`src/rtl/bydin_rs_arb.sv`:
```
// bydin_rs_arb: shares one RS decoder among NCH byte-deinterleaver channels.
// Grants one RS row at a time round-robin and latches that row's RS mode.
// Forwards the owner's bytes to the decoder and routes decoder output back.
// The grant is released on row finish or on watchdog expiry.
module bydin_rs_arb #(
  parameter int unsigned   NCH     = 4,
  parameter int unsigned   DW      = 8,
  parameter int unsigned   ROW_LEN = 240,
  parameter int unsigned   TO_W    = 16,
  parameter logic [TO_W-1:0] TIMEOUT = TO_W'(4095)
) (
  input  logic                              clk,
  input  logic                              reset_n,
  input  logic [NCH-1:0]                    ch_req,
  input  logic [2*NCH-1:0]                  ch_rs_mode,
  input  logic [NCH-1:0]                    ch_en_in,
  input  logic [DW*NCH-1:0]                 ch_din,
  output logic [NCH-1:0]                    ch_grant,
  output logic [NCH-1:0]                    ch_rs_en_out,
  output logic [DW-1:0]                     ch_rs_dout,
  output logic [NCH-1:0]                    ch_row_done,
  output logic [NCH-1:0]                    ch_timeout,
  output logic [1:0]                        rs_mode,
  output logic                              rs_en_in,
  output logic [DW-1:0]                     rs_din,
  input  logic                              rs_row_finish,
  input  logic                              rs_en_out,
  input  logic [DW-1:0]                     rs_dout,
  output logic                              busy,
  output logic [((NCH > 1) ? $clog2(NCH) : 1)-1:0] grant_id
);

  localparam int unsigned IW = (NCH > 1) ? $clog2(NCH) : 1;
  localparam int unsigned CW = $clog2(ROW_LEN + 1);

  typedef enum logic [1:0] {
    S_IDLE  = 2'd0,
    S_FEED  = 2'd1,
    S_DRAIN = 2'd2
  } state_t;

  state_t            state_q, state_d;
  logic [IW-1:0]     last_owner_q, last_owner_d;
  logic [CW-1:0]     byte_cnt_q, byte_cnt_d;
  logic [TO_W-1:0]   wd_cnt_q, wd_cnt_d;

  logic [NCH-1:0]    ch_grant_q, ch_grant_d;
  logic [NCH-1:0]    ch_rs_en_out_q, ch_rs_en_out_d;
  logic [DW-1:0]     ch_rs_dout_q, ch_rs_dout_d;
  logic [NCH-1:0]    ch_row_done_q, ch_row_done_d;
  logic [NCH-1:0]    ch_timeout_q, ch_timeout_d;
  logic [1:0]        rs_mode_q, rs_mode_d;
  logic              rs_en_in_q, rs_en_in_d;
  logic [DW-1:0]     rs_din_q, rs_din_d;
  logic              busy_q, busy_d;
  logic [IW-1:0]     grant_id_q, grant_id_d;

  logic              win_found;
  logic [IW-1:0]     win_id;
  logic [1:0]        win_mode;
  logic              own_en;
  logic [DW-1:0]     own_din;
  logic [TO_W-1:0]   wd_inc;
  logic [CW-1:0]     byte_inc;

  // Round-robin pick: first requester above last_owner, else lowest requester (wrap).
  always_comb begin
    win_found = 1'b0;
    win_id    = '0;
    for (int i = 0; i < NCH; i++) begin
      if (!win_found && ch_req[i] && (IW'(i) > last_owner_q)) begin
        win_found = 1'b1;
        win_id    = IW'(i);
      end
    end
    for (int i = 0; i < NCH; i++) begin
      if (!win_found && ch_req[i]) begin
        win_found = 1'b1;
        win_id    = IW'(i);
      end
    end
    win_mode = 2'b00;
    for (int i = 0; i < NCH; i++) begin
      if (IW'(i) == win_id) win_mode = ch_rs_mode[2*i +: 2];
    end
  end

  // Select the current owner's byte strobe and data.
  always_comb begin
    own_en  = 1'b0;
    own_din = '0;
    for (int i = 0; i < NCH; i++) begin
      if (IW'(i) == grant_id_q) begin
        own_en  = ch_en_in[i];
        own_din = ch_din[DW*i +: DW];
      end
    end
  end

  assign wd_inc   = wd_cnt_q + TO_W'(1);
  assign byte_inc = (byte_cnt_q == CW'(ROW_LEN)) ? byte_cnt_q : byte_cnt_q + CW'(1);

  // Next-state and output decode; pulses default low, everything else holds.
  always_comb begin
    state_d        = state_q;
    last_owner_d   = last_owner_q;
    byte_cnt_d     = byte_cnt_q;
    wd_cnt_d       = wd_cnt_q;
    ch_grant_d     = ch_grant_q;
    ch_rs_en_out_d = '0;
    ch_rs_dout_d   = ch_rs_dout_q;
    ch_row_done_d  = '0;
    ch_timeout_d   = '0;
    rs_mode_d      = rs_mode_q;
    rs_en_in_d     = 1'b0;
    rs_din_d       = rs_din_q;
    busy_d         = busy_q;
    grant_id_d     = grant_id_q;

    case (state_q)
      S_IDLE: begin
        if (win_found) begin
          for (int i = 0; i < NCH; i++) ch_grant_d[i] = (IW'(i) == win_id);
          grant_id_d = win_id;
          rs_mode_d  = win_mode;
          byte_cnt_d = '0;
          wd_cnt_d   = '0;
          busy_d     = 1'b1;
          state_d    = S_FEED;
        end
      end

      S_FEED, S_DRAIN: begin
        if (rs_en_out) begin
          ch_rs_en_out_d = ch_grant_q;
          ch_rs_dout_d   = rs_dout;
        end
        wd_cnt_d = wd_inc;
        if (rs_row_finish) begin
          ch_row_done_d = ch_grant_q;
          ch_grant_d    = '0;
          busy_d        = 1'b0;
          last_owner_d  = grant_id_q;
          state_d       = S_IDLE;
        end else if (wd_inc == TIMEOUT) begin
          ch_timeout_d  = ch_grant_q;
          ch_grant_d    = '0;
          busy_d        = 1'b0;
          last_owner_d  = grant_id_q;
          state_d       = S_IDLE;
        end else if ((state_q == S_FEED) && own_en) begin
          rs_en_in_d = 1'b1;
          rs_din_d   = own_din;
          byte_cnt_d = byte_inc;
          if (byte_inc == CW'(ROW_LEN)) state_d = S_DRAIN;
        end
      end

      default: begin
        ch_grant_d = '0;
        busy_d     = 1'b0;
        state_d    = S_IDLE;
      end
    endcase
  end

  // State and output registers with synchronous active-low reset.
  always_ff @(posedge clk) begin
    if (!reset_n) begin
      state_q        <= S_IDLE;
      last_owner_q   <= IW'(NCH - 1);
      byte_cnt_q     <= '0;
      wd_cnt_q       <= '0;
      ch_grant_q     <= '0;
      ch_rs_en_out_q <= '0;
      ch_rs_dout_q   <= '0;
      ch_row_done_q  <= '0;
      ch_timeout_q   <= '0;
      rs_mode_q      <= 2'b00;
      rs_en_in_q     <= 1'b0;
      rs_din_q       <= '0;
      busy_q         <= 1'b0;
      grant_id_q     <= '0;
    end else begin
      state_q        <= state_d;
      last_owner_q   <= last_owner_d;
      byte_cnt_q     <= byte_cnt_d;
      wd_cnt_q       <= wd_cnt_d;
      ch_grant_q     <= ch_grant_d;
      ch_rs_en_out_q <= ch_rs_en_out_d;
      ch_rs_dout_q   <= ch_rs_dout_d;
      ch_row_done_q  <= ch_row_done_d;
      ch_timeout_q   <= ch_timeout_d;
      rs_mode_q      <= rs_mode_d;
      rs_en_in_q     <= rs_en_in_d;
      rs_din_q       <= rs_din_d;
      busy_q         <= busy_d;
      grant_id_q     <= grant_id_d;
    end
  end

  assign ch_grant     = ch_grant_q;
  assign ch_rs_en_out = ch_rs_en_out_q;
  assign ch_rs_dout   = ch_rs_dout_q;
  assign ch_row_done  = ch_row_done_q;
  assign ch_timeout   = ch_timeout_q;
  assign rs_mode      = rs_mode_q;
  assign rs_en_in     = rs_en_in_q;
  assign rs_din       = rs_din_q;
  assign busy         = busy_q;
  assign grant_id     = grant_id_q;

endmodule

```
`config.mk`:
```
export PLATFORM = asap7
export DESIGN_NAME = bydin_rs_arb
export DESIGN_NICKNAME = d
export VERILOG_FILES = /design/src/rtl/bydin_rs_arb.sv
export SDC_FILE = /design/constraint.sdc
export NUM_CORES = 1
export LEC_CHECK = 0
export BUFFER_PORTS_ARGS = -buffer_cell BUFx2_ASAP7_75t_R
export CAP_MARGIN = 20
export CORE_ASPECT_RATIO = 1.5
export CORE_UTILIZATION = 30
export CORNER = TC
export DETAILED_ROUTE_END_ITERATION = 7
export GPL_ROUTABILITY_DRIVEN = 0
export REMOVE_ABC_BUFFERS = 1
export SLEW_MARGIN = 20
export SYNTH_ARGS = -nofsm -noshare
export SYNTH_HDL_FRONTEND = slang
export SYNTH_SLANG_ARGS = --single-unit
```
`constraint.sdc`:
```
# times in ps, capacitances in fF
create_clock -name clk -period 480 [get_ports clk]
set_input_delay 0 -clock clk [delete_from_list [all_inputs] [get_ports clk]]
set_output_delay 0 -clock clk [all_outputs]
set_load 0.5 [all_outputs]
```
`asap7_excerpts/config.mk`:
```
# From asap7/config.mk (excerpt)
# The design's config.mk overrides what is set with ?=.
export DONT_USE_CELLS          = *x1p*_ASAP7* *xp*_ASAP7*
export DONT_USE_CELLS          += SDF* ICG*
export MIN_ROUTING_LAYER       ?= M2
export MIN_CLK_ROUTING_LAYER   ?= M4
export MAX_ROUTING_LAYER       ?= M7
```
`asap7_excerpts/tech.lef`:
```
# From asap7/lef/asap7_tech_1x_201209.lef (excerpt)
LAYER M2
  TYPE ROUTING ;
  DIRECTION HORIZONTAL ;
  WIDTH 0.018 ;
  PITCH 0.045 0.036 ;
END M2
LAYER M3
  TYPE ROUTING ;
  DIRECTION VERTICAL ;
  PITCH 0.036 ;
  WIDTH 0.018 ;
END M3
LAYER M4
  TYPE ROUTING ;
  DIRECTION HORIZONTAL ;
  PITCH 0.048 ;
  WIDTH 0.024 ;
END M4
LAYER M5
  TYPE ROUTING ;
  DIRECTION VERTICAL ;
  PITCH 0.048 ;
  WIDTH 0.024 ;
END M5
LAYER M6
  TYPE ROUTING ;
  DIRECTION HORIZONTAL ;
  PITCH 0.064 ;
  WIDTH 0.032 ;
END M6
LAYER M7
  TYPE ROUTING ;
  DIRECTION VERTICAL ;
  PITCH 0.064 ;
  WIDTH 0.032 ;
  TYPE ROUTING ;
  DIRECTION VERTICAL ;
END M7
# From asap7/lef/asap7sc7p5t_28_R_1x_220121a.lef (excerpt)
SITE asap7sc7p5t
  CLASS CORE ;
  SIZE 0.054 BY 0.270 ;
END asap7sc7p5t
```
`asap7_excerpts/setRC.tcl`:
```
# From asap7/setRC.tcl (excerpt)
# Resistance in kohm and capacitance in fF, per um of wire. Final timing uses extracted values instead.
set_layer_rc -layer M2 -resistance 4.62311E-02 -capacitance 1.84542E-01
set_layer_rc -layer M3 -resistance 3.63251E-02 -capacitance 1.53955E-01
set_layer_rc -layer M4 -resistance 2.03083E-02 -capacitance 1.89434E-01
set_layer_rc -layer M5 -resistance 1.93005E-02 -capacitance 1.71593E-01
set_layer_rc -layer M6 -resistance 1.18619E-02 -capacitance 1.76146E-01
set_layer_rc -layer M7 -resistance 1.25311E-02 -capacitance 1.47030E-01
set_wire_rc -signal -resistance 3.23151E-02 -capacitance 1.73323E-01
set_wire_rc -clock -resistance 5.13971E-02 -capacitance 1.44549E-01
```
`asap7_excerpts/cells.lib`:
```
/* Excerpt of the cell library that the flow read, with its values unchanged. It holds, for a
   selection of cell families, the type with the most total area after synthesis (run 1). It also
   covers part of the worst setup path after layout (run 1). Delay tables are given for some arcs of
   that path, cut to the rows and columns near its slews and loads. All files have the units and
   conditions of the first. Other cells, attributes and tables are omitted. */
/* asap7/lib/NLDM/asap7sc7p5t_AO_RVT_TT_nldm_211120.lib.gz */
library (asap7sc7p5t_AO_RVT_TT_nldm_211120) {
  delay_model : table_lookup;
  capacitive_load_unit (1,ff);
  leakage_power_unit : "1pW";
  time_unit : "1ps";
  voltage_unit : "1V";
  nom_temperature : 25;
  nom_voltage : 0.7;
  operating_conditions (PVT_0P7V_25C) {
    process : 1;
    temperature : 25;
    voltage : 0.7;
  }
  lu_table_template (delay_template_7x7_x1) {
    variable_1 : input_net_transition;
    variable_2 : total_output_net_capacitance;
  }
  cell (AO211x2_ASAP7_75t_R) {
    area : 0.23328;
    pin (Y) {
      direction : output;
      function : "(A1 * A2) + (B) + (C)";
      timing () {
        related_pin : "A1";
        timing_sense : positive_unate;
        timing_type : combinational;
        cell_rise (delay_template_7x7_x1) {
          index_1 ("10, 20, 40");
          index_2 ("5.76, 11.52, 23.04");
          values ( \
            "39.0943, 51.1067, 74.2289", \
            "42.0946, 54.1228, 77.2592", \
            "48.5333, 60.5586, 83.6885" \
          );
        }
      }
    }
    pin (A1) {
      direction : input;
      capacitance : 0.904652;
      rise_capacitance : 0.889725;
      fall_capacitance : 0.904652;
    }
    pin (A2) {
      direction : input;
      capacitance : 0.85239;
      rise_capacitance : 0.844793;
      fall_capacitance : 0.85239;
    }
    pin (B) {
      direction : input;
      capacitance : 0.820134;
      rise_capacitance : 0.806436;
      fall_capacitance : 0.820134;
    }
    pin (C) {
      direction : input;
      capacitance : 0.859869;
      rise_capacitance : 0.859869;
      fall_capacitance : 0.858046;
    }
  }
  cell (AO21x1_ASAP7_75t_R) {
    area : 0.08748;
    leakage_power () {
      value : 121.333;
    }
    pin (Y) {
      direction : output;
      function : "(A1 * A2) + (B)";
    }
    pin (A1) {
      direction : input;
      capacitance : 0.556025;
      rise_capacitance : 0.556025;
      fall_capacitance : 0.547479;
    }
    pin (A2) {
      direction : input;
      capacitance : 0.57002;
      rise_capacitance : 0.57002;
      fall_capacitance : 0.56961;
    }
    pin (B) {
      direction : input;
      capacitance : 0.570737;
      rise_capacitance : 0.56451;
      fall_capacitance : 0.570737;
    }
  }
}
/* asap7/lib/NLDM/asap7sc7p5t_INVBUF_RVT_TT_nldm_220122.lib.gz */
library (asap7sc7p5t_INVBUF_RVT_TT_nldm_211120) {
  cell (INVx1_ASAP7_75t_R) {
    area : 0.04374;
    leakage_power () {
      value : 51.1588;
    }
    pin (Y) {
      direction : output;
      function : "!A";
    }
    pin (A) {
      direction : input;
      capacitance : 0.619928;
      rise_capacitance : 0.619928;
      fall_capacitance : 0.619647;
    }
  }
}
/* asap7/lib/NLDM/asap7sc7p5t_OA_RVT_TT_nldm_211120.lib.gz */
library (asap7sc7p5t_OA_RVT_TT_nldm_211120) {
  lu_table_template (delay_template_7x7_x1) {
    variable_1 : input_net_transition;
    variable_2 : total_output_net_capacitance;
  }
  cell (OA211x2_ASAP7_75t_R) {
    area : 0.11664;
    leakage_power () {
      value : 158.446;
    }
    pin (Y) {
      direction : output;
      function : "(A1 * B * C) + (A2 * B * C)";
    }
    pin (A1) {
      direction : input;
      capacitance : 0.488092;
      rise_capacitance : 0.483123;
      fall_capacitance : 0.488092;
    }
    pin (A2) {
      direction : input;
      capacitance : 0.516908;
      rise_capacitance : 0.516651;
      fall_capacitance : 0.516908;
    }
    pin (B) {
      direction : input;
      capacitance : 0.393812;
      rise_capacitance : 0.393812;
      fall_capacitance : 0.387549;
    }
    pin (C) {
      direction : input;
      capacitance : 0.404454;
      rise_capacitance : 0.404454;
      fall_capacitance : 0.395856;
    }
  }
  cell (OA31x2_ASAP7_75t_R) {
    area : 0.2187;
    pin (Y) {
      direction : output;
      function : "(A1 * B1) + (A2 * B1) + (A3 * B1)";
      timing () {
        related_pin : "A2";
        timing_sense : positive_unate;
        timing_type : combinational;
        cell_rise (delay_template_7x7_x1) {
          index_1 ("10, 20, 40, 80");
          index_2 ("1.44, 2.88, 5.76");
          values ( \
            "27.3955, 31.3509, 38.0123", \
            "30.4807, 34.4155, 41.0801", \
            "36.6358, 40.5622, 47.238", \
            "45.9848, 50.0532, 56.8444" \
          );
        }
      }
    }
    pin (A1) {
      direction : input;
      capacitance : 0.881756;
      rise_capacitance : 0.865563;
      fall_capacitance : 0.881756;
    }
    pin (A2) {
      direction : input;
      capacitance : 0.886317;
      rise_capacitance : 0.871746;
      fall_capacitance : 0.886317;
    }
    pin (A3) {
      direction : input;
      capacitance : 1.06364;
      rise_capacitance : 1.06364;
      fall_capacitance : 1.06217;
    }
    pin (B1) {
      direction : input;
      capacitance : 0.5018;
      rise_capacitance : 0.5018;
      fall_capacitance : 0.494049;
    }
  }
}
/* asap7/lib/NLDM/asap7sc7p5t_SEQ_RVT_TT_nldm_220123.lib */
library (asap7sc7p5t_SEQ_RVT_TT_nldm_220123) {
  lu_table_template (delay_template_7x7) {
    variable_1 : input_net_transition;
    variable_2 : total_output_net_capacitance;
  }
  cell (DFFHQNx1_ASAP7_75t_R) {
    area : 0.2916;
    leakage_power () {
      value : 229.737;
    }
    pin (QN) {
      direction : output;
      function : "IQN";
      timing () {
        related_pin : "CLK";
        timing_sense : non_unate;
        timing_type : rising_edge;
        cell_fall (delay_template_7x7) {
          index_1 ("20, 40, 80");
          index_2 ("1.44, 2.88, 5.76");
          values ( \
            "55.6394, 63.9543, 76.3841", \
            "61.2689, 69.5821, 82.014", \
            "69.0054, 77.3232, 89.7627" \
          );
        }
      }
    }
    pin (CLK) {
      direction : input;
      capacitance : 0.474736;
      rise_capacitance : 0.474467;
      fall_capacitance : 0.474736;
    }
    pin (D) {
      direction : input;
      capacitance : 0.558822;
      rise_capacitance : 0.558822;
      fall_capacitance : 0.555706;
    }
    ff (IQN,IQNN) {
      clocked_on : "CLK";
      next_state : "!D";
    }
  }
}
/* asap7/lib/NLDM/asap7sc7p5t_SIMPLE_RVT_TT_nldm_211120.lib.gz */
library (asap7sc7p5t_SIMPLE_RVT_TT_nldm_211120) {
  lu_table_template (delay_template_7x7_x1) {
    variable_1 : input_net_transition;
    variable_2 : total_output_net_capacitance;
  }
  cell (AND2x2_ASAP7_75t_R) {
    area : 0.08748;
    leakage_power () {
      value : 149.786;
    }
    pin (Y) {
      direction : output;
      function : "(A * B)";
    }
    pin (A) {
      direction : input;
      capacitance : 0.483326;
      rise_capacitance : 0.483326;
      fall_capacitance : 0.470103;
    }
    pin (B) {
      direction : input;
      capacitance : 0.526322;
      rise_capacitance : 0.526025;
      fall_capacitance : 0.526322;
    }
  }
  cell (NAND2x2_ASAP7_75t_R) {
    area : 0.1458;
    pin (Y) {
      direction : output;
      function : "(!A) + (!B)";
      timing () {
        related_pin : "A";
        timing_sense : negative_unate;
        timing_type : combinational;
        cell_rise (delay_template_7x7_x1) {
          index_1 ("20, 40, 80");
          index_2 ("1.44, 2.88");
          values ( \
            "15.6461, 18.69", \
            "21.1904, 25.2834", \
            "28.903, 34.6813" \
          );
        }
      }
    }
    pin (A) {
      direction : input;
      capacitance : 1.92205;
      rise_capacitance : 1.92205;
      fall_capacitance : 1.84754;
    }
    pin (B) {
      direction : input;
      capacitance : 2.03952;
      rise_capacitance : 2.03814;
      fall_capacitance : 2.03952;
    }
  }
  cell (OR5x1_ASAP7_75t_R) {
    area : 0.11664;
    pin (Y) {
      direction : output;
      function : "(A) + (B) + (C) + (D) + (E)";
      timing () {
        related_pin : "E";
        timing_sense : positive_unate;
        timing_type : combinational;
        cell_fall (delay_template_7x7_x1) {
          index_1 ("20, 40, 80");
          index_2 ("5.76, 11.52, 23.04");
          values ( \
            "72.0801, 92.6114, 130.787", \
            "75.3126, 95.836, 134.026", \
            "80.4544, 101.062, 139.182" \
          );
        }
      }
    }
    pin (A) {
      direction : input;
      capacitance : 0.516661;
      rise_capacitance : 0.516661;
      fall_capacitance : 0.515297;
    }
    pin (B) {
      direction : input;
      capacitance : 0.469667;
      rise_capacitance : 0.458156;
      fall_capacitance : 0.469667;
    }
    pin (C) {
      direction : input;
      capacitance : 0.468006;
      rise_capacitance : 0.456165;
      fall_capacitance : 0.468006;
    }
    pin (D) {
      direction : input;
      capacitance : 0.468636;
      rise_capacitance : 0.457041;
      fall_capacitance : 0.468636;
    }
    pin (E) {
      direction : input;
      capacitance : 0.505944;
      rise_capacitance : 0.493509;
      fall_capacitance : 0.505944;
    }
  }
}
```
After elaboration in Yosys (flattened, before gate mapping)

Index checks and enable logic that the tools add are counted.

Bits of input ports: 60
Bits in latches: 0
RAM bits: 0
Logic and storage cells: 126
Register bits after elaboration: 66
ROM bits: 0
Output and inout bits: 38
Memories kept: 0

Divide/modulo/power cells: 0
Reductions and logical operators: 34
Muxes and demuxes: 51
Multipliers: 0
Equal/unequal tests: 18
Shifts and indexed selects: 0
Add/subtract/negate cells: 2
Magnitude comparators: 3
Bitwise logic cells: 4

Operators by type and width:

| operator                | count |
|---|---|
| $mux W8                 | 9 |
| $mux W2                 | 17 |
| $pmux W16 S2            | 1 |
| $add A16 B1 Y16 const B | 1 |
| $eq A16 B12 Y1 const B  | 1 |
| $eq A8 B8 Y1 const B    | 2 |
| $mux W1                 | 16 |
| $mux W16                | 1 |
| $pmux W8 S2             | 1 |
| $mux W4                 | 3 |
| $logic_and A1 B1 Y1     | 10 |
| $reduce_and A2 Y1       | 5 |
| $reduce_and A3 Y1       | 3 |
| $add A8 B1 Y8 const B   | 1 |
| $eq A2 B2 Y1 const A    | 4 |
| $ne A2 B2 Y1 const B    | 4 |
| $ne A4 B4 Y1 const B    | 2 |
| $pmux W4 S2             | 1 |
| $reduce_or A4 Y1        | 2 |
| $logic_not A1 Y1        | 6 |
| $logic_not A2 Y1        | 3 |
| $reduce_and A5 Y1       | 1 |
| $eq A1 B2 Y1 const A    | 2 |
| $gt A2 B2 Y1 const A    | 2 |
| 10 further kinds        | 14 |

Logic depth before layout (Yosys ltp)

Gate-level depths: netlist (run 1).

Depth after elaboration: 28
Mapped depth: 10
Gate-level depth less buffers: 6

Least setup slack after synthesis (run 1)

Ideal clock, no wire load.

Path type: register to register
Start: reg wd_cnt_q[4]
End: reg byte_cnt_q[6]
Arrival time: 348.6 ps
Slack: 111.4 ps
Buffers on the path: 3
Period minus slack after synthesis: 368.6 ps
Cell stages (with the launch flop): 10
Path through: DFFHQNx1 > OR5x1 > BUFx3 > OR5x1 > BUFx6f > NAND2x2 > AO211x2 > BUFx6f > AND5x1 > OA31x2

Word-level cells in the longest chain between the ends: 4

RTL lines:

| item                        | line | source |
|---|---|---|
| start: declaration          | 45   | `logic [TO_W-1:0] wd_cnt_q, wd_cnt_d;` |
| start signal: assignment    | 188  | `wd_cnt_q <= wd_cnt_d;` |
| $add A16 B1 Y16             | 100  | `assign wd_inc = wd_cnt_q + TO_W'(1);` |
| $eq A16 B12 Y1              | 145  | `end else if (wd_inc == TIMEOUT) begin` |
| $ne A2 B2 Y1 (no line)      | n/a  |  |
| $reduce_and A5 Y1 (no line) | n/a  |  |
| end signal: assignment      | 187  | `byte_cnt_q <= byte_cnt_d;` |
| end: declaration            | 44   | `logic [CW-1:0] byte_cnt_q, byte_cnt_d;` |

Every way passes these cells.
A chain may end at the register's enable or synchronous reset.

Worst setup path in the final report (run 1)

Ends and elaborated chain as after synthesis.

Use of the excerpt's cells after synthesis (run 1)

Instances and area:

| cell             | count | area (um2) |
|---|---|---|
| DFFHQNx1         | 66    | 19.246 |
| AO21x1           | 46    | 4.024 |
| OA211x2          | 30    | 3.499 |
| INVx1            | 66    | 2.887 |
| AND2x2           | 32    | 2.799 |
| OA31x2           | 5     | 1.094 |
| AO211x2          | 4     | 0.933 |
| OR5x1            | 7     | 0.816 |
| NAND2x2          | 2     | 0.292 |
| other types (25) | 205   | 20.835 |
| all cells        | 463   | 56.425 |

Slew, load and delay along the final worst setup path (run 1)

With extracted wires. A load is pins plus wire; the timer also models wire resistance, so a delay can differ from the table's value at that load.

Path type: register to register
Launch clock arrival: 61.9 ps

Arc by arc:

| cell     | pins    | edges      | input wire delay (ps) | input slew (ps) | output load (fF) | arc delay (ps) |
|---|---|---|---|---|---|---|
| DFFHQNx1 | CLK->QN | rise->fall | 0.0                   | 21.2            | 5.32             | 74.5 |
| OR5x1    | E->Y    | fall->fall | 0.4                   | 52.5            | 6.21             | 77.8 |
| OR5x1    | C->Y    | fall->fall | 1.5                   | 56.5            | 5.96             | 76.8 |
| NAND2x2  | A->Y    | fall->rise | 0.8                   | 54.1            | 2.15             | 26.2 |
| AO211x2  | A1->Y   | rise->rise | 0.2                   | 26.3            | 17.10            | 64.2 |
| AND5x1   | C->Y    | rise->rise | 5.1                   | 88.1            | 1.06             | 53.5 |
| OA31x2   | A2->Y   | rise->rise | 0.1                   | 21.1            | 0.60             | 28.5 |

Arrival time: 471.5 ps
Required time: 531.3 ps
Slack: 59.8 ps

==> key figures, run 1 <==
Run status
  • Status: completed

Critical path
  • Startpoint types: register
  • Peak fanout along the critical path: 20
  • Most used cell, CP: OR5x1
  • CP max-delay cell: OR5x1
  • Critical path's largest stage delay: ~78 ps
  • Buf/Inv on CP: 0
  • Worst path arrival time: ~470 ps
  • CP Capture Type: register
  • Setup CP Type: register to register
  • Crit-path cells: OR5x1, OR5x1, NAND2x2, AO211x2, AND5x1, OA31x2
  • Top delay family on crit path: simple AND/OR/NAND/NOR gates
  • Worst Path Required: between 500 and 600 ps

Timing
  • Fin crit period: 420.2 ps
  • Layout Skew: approximately 3.5 ps
  • Hold Violations, Final: 0
  • RSZ-0062 raised after global routing: no
  • Least-Margin Pin Slew: 125.7 ps
  • Endpoints failing setup: 0
  • Slew headroom: 0.6070
  • Tcrit/Tclk final: 0.8755
  • Pins Over Slew Limit: 0
  • Fmax: between 2000 and 2500 MHz
  • Setup_tns: 0 ps

Drt
  • # DRC: 0
  • DRT iter0 DRCs: 91
  • Drt first pass iters: 4
  • DRT antenna net count: 0
  • Via/cell ratio: approximately 6.4
  • Routed wire length: roughly 1200 um
  • Vias: approximately 4500
  • WL/cell: between 1.5 and 2 um

Clock tree
  • Clock Path Buffers: 2
  • Clock Sinks: 66
  • Clk pin slew, worst setup/hold paths: 23 ps
  • Setup repair bufs after CTS: 0
  • H-tree levels: 3
  • Root buffer selected by CTS: BUFx4
  • TritonCTS clock tree: done
  • CTS Buf Count: 9
  • Clk Latency, worst-skew pair: between 60 and 70 ps

Final layout
  • Commonest non-fill, non-tap cell in the layout: BUFx2
  • Fillers: 900
  • Share of cells above drive strength 1: 0.4563
  • Final net count: 638
  • Most frequent cells in the layout: BUFx2, INVx1, DFFHQNx1
  • Synth-to-Final Area Change: 23.67%
  • Ant. Diodes: 0
  • Storage element area: 19.25 um2
  • Fin area: around 70 um2
  • Non-filler cells, final: between 700 and 800
  • Multi-input gate area: 31.97 um2

Synthesis
  • Xor and xnor area share after synthesis: 0.01990
  • Post-synthesis sequential area ratio: 0.3411
  • Post-synthesis adder-cell area fraction: 0
  • Area leader, netlist: DFFHQNx1
  • Synth warn: 1
  • Cell variety after synth: 34
  • Flops & latches, synth: 66
  • Synth Area per Inst: roughly 0.12 um2
  • Synthesized cell area: ~56 um2
  • Top-area cell type share of the netlist area: 0.3411
  • Simple-gate portion of the synthesized area: 0.2587
  • Largest family of logic cells by synthesized area: compound AO/OA/AOI/OAI gates
  • Compound-Gate Fraction of Synth Area: 0.2881
  • Top cells by area, synth: DFFHQNx1, AO21x1, OA211x2, INVx1, AND2x2
  • Mapped Cells: between 400 and 500

Min path
  • Worst min path class: primary input to register

Power and ir drop
  • Power per cell area: about 6000 nW/um2
  • Sw power: around 0.11 mW
  • Switching Share: 0.2502
  • Pint: about 0.32 mW
  • Seq pwr share: 0.419
  • Pleak: 61.15 nW
  • Power share of the clock group: 0.374
  • Combinational Power Share: 0.207
  • Peak VDD IR: ~3600 uV

Floorplanning
  • Core ar.: 183.2 um2
  • Die Ht: 18.80 um
  • Die W: ~13 um
  • I/O pins: about 100
  • FP Rows: 61
  • Total Die Area: ~250 um2
  • Starting density of the core: 0.3080

Global route
  • First-pass GRT wire length: between 2000 and 2500 um
  • Vias in the first global route: about 4400
  • Total GRT Usage: 0.06252
  • GR Overflow Total: 0
  • Pin count of the biggest net entering global routing: 32

Placed design
  • DP Wirelength: about 940 um
  • PortBufs: 97
  • Post-DP Area: approximately 65 um2
  • Dpl cells: approximately 660

Run
  • MaxCap Viol Count: 0
-- area by class of cell --
| cell class | count | area share |
|---|---|---|
| Multi-Input combinational cell | 303 | 0.4582 |
| Timing Repair Buffer | 132 | 0.1389 |
| Inverter | 66 | 0.04137 |
| Clock inverter | 1 | 0.001045 |
| Sequential cell | 66 | 0.2758 |
| Clock buffer | 15 | 0.03364 |
| Tap cell | 122 | 0.05098 |
-- final timing paths --
check                              startpoint            end  slack (ps)  depth (start not counted)
worst max-delay path              wd_cnt_q[4]  byte_cnt_q[6]          60                          6
worst min-delay path            rs_row_finish  ch_timeout[1]           2                          4
worst max register to register    wd_cnt_q[4]  byte_cnt_q[6]          60                          6
worst min register to register           busy           busy          53                          1
-- metrics by stage --
stage	util	power (mW)	hold slack, ps	worst slack, ps
global route	0.3809	0.4328	0.3749	50.55
floorplan	-	0.2402	1.852	90.54
global placement	0.3557	0.2653	36.23	66.06
detailed placement	0.3557	0.2658	36.01	62.46
CTS	0.3793	0.4221	0.09050	64.27
finish	0.3809	0.4208	2.330	59.77
-- cells by family after synthesis --
group / Yosys count
AOI/OAI and AO/OA: 139
xor gates and xnor gates: 7
buffers and inverters: 94
DFF: 66
and+or+nand+nor: 157
-- tightest hold or removal path: cells and delay by family --
kind                   cells  cell delay (ps)
AND/OR/NAND/NOR            2               43
buffers and inverters      2               36
-- registers in the layout, summed over array words and instances, names as in the netlist --
name	flops
ch_rs_en_out	4
rs_mode	2
wd_cnt_q	16
byte_cnt_q	8
rs_en_in	1
busy	1
ch_row_done	4
ch_grant	4
ch_timeout	4
ch_rs_dout	8
state_q	2
last_owner_q	2
grant_id	2
rs_din	8
-- metal layers --
metal / routed length [um] / vias to the layer above / part of all wire / track usage
M1: - / 1851 / - / -
M3: 637 / 238 / 0.51 / 0.1349
M5: 39 / 0 / 0.031 / 0.02150
M4: 119 / 38 / 0.096 / 0.02769
M6: 0 / 0 / 0 / 0
M7: 0 / - / 0 / 0
M2: 448 / 2375 / 0.36 / 0.1205
-- power by group through the flow --
| stage | Clock (mW) | Sequential (mW) | Combinational (mW) |
|---|---|---|---|
| 2_1_floorplan | 0 | 0.184 | 0.0559 |
| 3_3_place_gp | 0 | 0.183 | 0.0821 |
| 3_5_place_dp | 0 | 0.183 | 0.0826 |
| 4_1_cts | 0.158 | 0.176 | 0.0872 |
| 5_1_grt | 0.164 | 0.177 | 0.0920 |
| 6_report | 0.157 | 0.176 | 0.0871 |
-- synth_stat cells --
library cell,instances
OAI21x1,8
XNOR2x2,6
AO32x1,5
BUFx4f,1
BUFx3,1
AND3x1,15
AND4x1,14
AOI211x1,3
OA21x2,19
OR2x2,17
OAI22x1,6
AO22x1,1
OR4x1,12
AOI22x1,1
INVx1,66
BUFx2,23
AND2x2,32
OA31x2,5
OA222x2,2
NAND3x1,1
NAND2x1,23
XOR2x2,1
OR5x1,7
AOI21x1,7
AO211x2,4
AOI221x1,2
AND5x1,3
DFFHQNx1,66
OA211x2,30
NOR2x1,15
OR3x1,16
NAND2x2,2
BUFx6f,3
AO21x1,46
-- timing repair --
| item | 4_1_cts | 5_1_grt |
|---|---|---|
| hold endpoints to repair | 27 | 4 |
| setup endpoints to repair | 0 | 0 |
| hold buffers | 26 | 4 |
| gates resized for setup | 0 | 0 |
(Power assumes the default switching activity.)
==> run 2, diff against run 1 <==
--- a/config.mk
+++ b/config.mk
@@ -12,7 +12,6 @@
 export CORNER = TC
 export DETAILED_ROUTE_END_ITERATION = 7
 export GPL_ROUTABILITY_DRIVEN = 0
-export REMOVE_ABC_BUFFERS = 1
 export SLEW_MARGIN = 20
 export SYNTH_ARGS = -nofsm -noshare
 export SYNTH_HDL_FRONTEND = slang
==> run 2 against run 1 <==
- die area unchanged
- count of clock-buffer cells in the layout down 5
- via count up 2.0%
- sequential share of layout area down 0.075 points
- first-iteration DRC count up 26%
- sequential cell count unchanged
- clock power down 13%
- non-clock buffer count unchanged
- highest routed layer unchanged
==> key figures, run 2 (same netlist as run 1, synthesis figures left out) <==
Run status
  • Status: completed

Drt
  • DRT iter0 DRCs: 115
  • WL M2: 434 um
  • Vias: 4590
  • M4 wire len: just under 90 um
  • WL/cell: around 1.8 um
  • DRT antenna net count: 0
  • Drt first pass iters: 3
  • Via/cell ratio: around 6.5
  • Routed wire length: between 1000 and 1500 um
  • # DRC: 0
  • DR WL M3: roughly 670 um

Final layout
  • Commonest non-fill, non-tap cell in the layout: BUFx2
  • Max reg flops: 16
  • Most frequent cells in the layout: BUFx2, INVx1, DFFHQNx1
  • Non-filler cells, final: 705
  • Storage element area: 19.25 um2
  • Fillers: about 930
  • Share of cells above drive strength 1: 0.4563
  • Final net count: approximately 640
  • Reg with most FFs: wd_cnt_q
  • Multi-input gate area: 31.97 um2
  • Ant. Diodes: 0
  • Synth-to-Final Area Change: 24.00%

Critical path
  • Critical path's largest stage delay: roughly 77 ps
  • CP max-delay cell: OR5x1
  • CP Capture Type: register
  • Startpoint types: register
  • Buf/Inv on CP: 0
  • Peak fanout along the critical path: 20
  • Worst path arrival time: roughly 470 ps
  • Most used cell, CP: OR5x1
  • Top delay family on crit path: simple AND/OR/NAND/NOR gates
  • Crit-path cells: OR5x1, OR5x1, NAND2x2, AO211x2, AND5x1, OA31x2
  • Setup CP Type: register to register
  • Worst Path Required: approximately 530 ps

Placed design
  • Dpl cells: 657
  • PortBufs: just under 100
  • DP Wirelength: ~960 um
  • Post-place setup slack: a little over 60 ps

Timing
  • Tcrit/Tclk final: 0.8795
  • RSZ-0062 raised after global routing: no
  • Pins Over Slew Limit: 0
  • PnR worst setup slack: 57.84 ps
  • Least-Margin Pin Slew: 196.4 ps
  • Endpoints failing setup: 0
  • Hold Violations, Final: 0
  • Hold Slack: between 3 and 4 ps
  • Slew headroom: 0.3864
  • Fmax: around 2400 MHz
  • Setup_tns: 0 ps
  • Layout Skew: just over 4 ps
  • Fin crit period: 422.2 ps

Power and ir drop
  • Power per cell area: 5720 nW/um2
  • Peak VDD IR: 1637 uV
  • Pleak: ~61 nW
  • Total power: 0.4003 mW

Floorplanning
  • Core ar.: between 150 and 200 um2
  • Die Ht: about 19 um
  • Die W: about 13 um
  • Starting density of the core: 0.3080
  • I/O pins: 98
  • FP Rows: between 60 and 70
  • Total Die Area: roughly 250 um2

Clock tree
  • H-tree levels: 3
  • Clock Path Buffers: 2
  • Setup repair bufs after CTS: 0
  • Clk pin slew, worst setup/hold paths: 26 ps
  • CTS Buf Count: 9
  • Root buffer selected by CTS: BUFx4
  • TritonCTS clock tree: done
  • Clock Sinks: 66
  • Clk Latency, worst-skew pair: ~65 ps

Global route
  • Vias in the first global route: 4497
  • Pin count of the biggest net entering global routing: between 50 and 60
  • First-pass GRT wire length: slightly above 2000 um
  • Total GRT Usage: 0.06303
  • GR Overflow Total: 0

Synthesis
  • Post-Syn Nets: roughly 520

Run
  • MaxCap Viol Count: 0

Min path
  • Worst min path class: primary input to register
run 2: per-stage QoR:
step | area [um2] | utilization
floorplan | 56.42 | -
global placement | 65.00 | 0.3548
detailed placement | 65.00 | 0.3548
CTS | 69.97 | 0.3819
global route | 69.97 | 0.3819
finish | 69.97 | 0.3819
run 2: worst paths after layout:
check                           slack [ps]            end  cells past startpoint        start
worst min-delay path                     4      rs_din[4]                      4   ch_din[20]
worst max register to register          58  byte_cnt_q[6]                      6  wd_cnt_q[4]
worst min register to register          52           busy                      1         busy
worst max-delay path                    58  byte_cnt_q[6]                      6  wd_cnt_q[4]
run 2: cell type report:
class,instances,area share
Timing Repair Buffer,132,0.1382
Sequential cell,66,0.2751
Inverter,66,0.04126
Clock buffer,10,0.01938
Multi-Input combinational cell,303,0.4570
Tap cell,122,0.05084
Clock inverter,6,0.01834
run 2: power by group:
part / switching, mW / internal (mW)
Combinational: 0.0404 / 0.0473
Sequential: 0.00529 / 0.171
Clock: 0.0732 / 0.0630
Total: 0.119 / 0.281
run 2: repair_timing:
action,CTS,global route
endpoints found under the hold margin,19,0
hold buffers,32,0
gates resized for setup,0,0
run 2: layer usage:
metal	share of wire	GRT usage	vias to the layer above
M6	0	0	0
M5	0.067	0.03117	0
M3	0.52	0.1399	247
M4	0.069	0.01582	87
M7	0	0	-
M1	-	-	1851
M2	0.34	0.1196	2405
run 2: worst register-to-register path, delay by kind of cell, from the launching register on:
kind | cells | stage delay [ps]
flip-flops | 1 | 75
AO/OA/AOI/OAI | 2 | 93
AND/OR/NAND/NOR | 4 | 242
==> run 3, diff against run 2 <==
--- a/config.mk
+++ b/config.mk
@@ -5,6 +5,7 @@
 export SDC_FILE = /design/constraint.sdc
 export NUM_CORES = 1
 export LEC_CHECK = 0
+export ABC_AREA = 1
 export BUFFER_PORTS_ARGS = -buffer_cell BUFx2_ASAP7_75t_R
 export CAP_MARGIN = 20
 export CORE_ASPECT_RATIO = 1.5
==> run 3 against run 2 <==
- wire length fell by 10%
- synthesized area fell by 3.3%
- synthesized cell count fell by 1.9%
- die area fell by 2.9%
- clock skew fell by 0.11 ps
- sequential share of layout area fell by 0.60 points
- maximum frequency rose by 6.9%
- utilization rose by 2.1 points
- cell count rose by 5.1%
- critical endpoint is now byte_cnt_q[2]
- largest cell class unchanged
- largest power group unchanged
- highest routed layer unchanged
==> key figures, run 3 <==
Run status
  • Status: completed

Critical path
  • Peak fanout along the critical path: 14
  • CP Capture Type: register
  • Worst Path Required: 537 ps
  • Critical Path Start: grant_id[1]
  • Setup crit end: byte_cnt_q[2]
  • Worst Reg2Reg Path Length in Cells: 9
  • Setup CP Type: register to register
  • Reg2Reg Capture Point: byte_cnt_q[2]
  • FF-to-FF setup slack: around 85 ps
  • Startpoint types: register
  • Worst path arrival time: approximately 450 ps
  • Critical R2R Launch: grant_id[1]

Power and ir drop
  • Seq pwr share: 0.381
  • Power share of the clock group: 0.309
  • Sw power: around 0.15 mW
  • Peak VDD IR: ~3300 uV
  • Pint: 0.3711 mW
  • Combinational Power Share: 0.310
  • Power per cell area: about 7300 nW/um2
  • Pleak: between 60 and 70 nW
  • Switching Share: 0.2917

Floorplanning
  • Die W: approximately 13 um
  • Core ar.: 177.6 um2
  • I/O pins: a little under 100
  • Total Die Area: between 200 and 250 um2
  • Starting density of the core: 0.3072
  • Die Ht: between 15 and 20 um
  • FP Rows: 60

Timing
  • Tcrit/Tclk final: 0.8227
  • Setup_tns: 0 ps
  • RSZ-0062 raised after global routing: no
  • Slew headroom: 0.5691
  • Fin crit period: about 390 ps
  • Endpoints failing setup: 0
  • Layout Skew: between 4 and 5 ps
  • Fmax: about 2500 MHz
  • Least-Margin Pin Slew: 137.9 ps
  • Hold Slack: 4.130 ps
  • Hold Violations, Final: 0
  • Pins Over Slew Limit: 0

Final layout
  • Commonest non-fill, non-tap cell in the layout: BUFx2
  • Final net count: around 680
  • Share of cells above drive strength 1: 0.4364
  • Reg with most FFs: wd_cnt_q
  • Non-filler cells, final: 741
  • Max reg flops: 16
  • Fin area: ~70 um2
  • Synth-to-Final Area Change: 31.11%
  • Ant. Diodes: 0
  • Most frequent cells in the layout: BUFx2, INVx1, DFFHQNx1
  • Finished Core Util: 0.4028

Synthesis
  • Synth warn: 1
  • Post-Syn Nets: about 510
  • Ys async rst share: 0
  • Synthesized cell area: 54.56 um2
  • Flops & latches, synth: 66
  • Top cells by area, synth: DFFHQNx1, NOR2x1, INVx1, OA21x2, AND3x1
  • Predominant post-synthesis flop cell: DFFHQNx1
  • Cell variety after synth: 31
  • Top-area cell type share of the netlist area: 0.3528
  • Most frequent cell after synthesis: INVx1
  • Post-synth top cells: INVx1, DFFHQNx1, NOR2x1
  • Post-synthesis sequential area ratio: 0.3528
  • Area leader, netlist: DFFHQNx1
  • Synth Area per Inst: 0.1202 um2
  • Mapped Cells: approximately 450

Global route
  • M4 usage: 0.03242
  • GR Util M2: 0.1173
  • Pin count of the biggest net entering global routing: 34
  • M3 Usage GRT: 0.1330
  • GRT busiest layer: M3
  • Vias in the first global route: ~4400
  • Total GRT Usage: 0.06206
  • GR Overflow Total: 0
  • First-pass GRT wire length: between 1500 and 2000 um

Clock tree
  • CTS resizes: 0
  • Root buffer selected by CTS: BUFx4
  • Setup repair bufs after CTS: 0
  • Clock Path Buffers: 2
  • TritonCTS clock tree: done
  • Clock Sinks: between 60 and 70
  • CTS Hold Bufs: between 60 and 70
  • CTS Buf Count: 9
  • H-tree levels: 3
  • Clk Latency, worst-skew pair: ~63 ps
  • Clk pin slew, worst setup/hold paths: around 22 ps

Drt
  • Vias: between 4000 and 5000
  • WL/cell: roughly 1.6 um
  • # DRC: 0
  • Routed wire length: roughly 1200 um
  • Via/cell ratio: around 5.7
  • Drt first pass iters: 4
  • DRT antenna net count: 0
  • DRT iter0 DRCs: 74

Placed design
  • Post-DP Area: between 60 and 70 um2
  • Dpl cells: 663
  • PortBufs: between 90 and 100
  • DP Wirelength: between 900 and 1000 um

Min path
  • Worst min path class: primary input to register

Run
  • MaxCap Viol Count: 0
## run 3: cell types whose count changed in the layout (fill, tap and decap cells not counted), sizes merged, moves of 11 or more
| cell | delta |
|---|---|
| AND3 | +13 |
| AND4 | -14 |
| AO21 | -23 |
| BUF | +36 |
| INV | +21 |
| NOR2 | +39 |
| OA21 | +16 |
| OA211 | -27 |
| OAI21 | +11 |
| OR2 | -16 |
| OR3 | -11 |
## run 3: worst min path at each step
stage | from | cells after the start | end | slack, ps
detailed placement | rs_dout[4] | 2 | ch_rs_dout[4] | 28
global route | ch_rs_mode[0] | 6 | rs_mode[0] | 3
finish | ch_req[1] | 5 | grant_id[1] | 4
global placement | rs_dout[3] | 2 | ch_rs_dout[3] | 28
floorplan | rs_row_finish | 1 | ch_row_done[0] | 3
CTS | ch_rs_mode[1] | 6 | rs_mode[1] | 3
## run 3: metrics by stage
| step | setup slack (ps) | power [mW] |
|---|---|---|
| final | 85.09 | 0.5241 |
| after global routing | 66.42 | 0.5418 |
| after CTS | 86.80 | 0.5266 |
| after detailed placement | 87.05 | 0.3538 |
| after global placement | 85.70 | 0.3521 |
| after floorplan | 116.6 | 0.3247 |
## run 3: cell families (layout without fill, tap and decap cells)
family                 after synthesis  after routing  share of synthesized area
XOR/XNOR                            10             10                    0.02966
AND/OR/NAND/NOR                    155            155                     0.2766
flip-flops                          66             66                     0.3528
AO/OA/AOI/OAI                      122            122                     0.2496
buffers and inverters              101            268                    0.09139
## run 3: cell type report
type	instances	area, um2
multi-input cells	287	30.33
repair buffers	164	12.07
clock inverters	1	0.07290
clock buffers	14	2.420
inverters	89	3.893
fillers	852	106.1
well taps	120	3.499
flip-flops and latches	66	19.25
## run 3: power groups by stage
stage	Clock [mW]	Sequential, mW	Combinational [mW]
after global placement	0	0.206	0.146
final	0.162	0.200	0.162
after CTS	0.164	0.200	0.163
after global routing	0.170	0.201	0.171
after floorplan	0	0.204	0.121
after detailed placement	0	0.206	0.147
## run 3: critical path, cell delays in order, from the launching register on
cell	delay, ps
DFFHQNx1	73
INVx1	54
NOR2x1	44
AO22x1	39
OA211x2	40
NOR2x1	23
NOR2x1	22
NAND2x2	44
AND2x2	33
NOR2x1	11
## run 3: routing by layer
metal	routed length, um	part of all wire
M2	398	0.34
M3	605	0.52
M4	116	0.10
M5	34	0.029
M6	0	0
M7	0	0
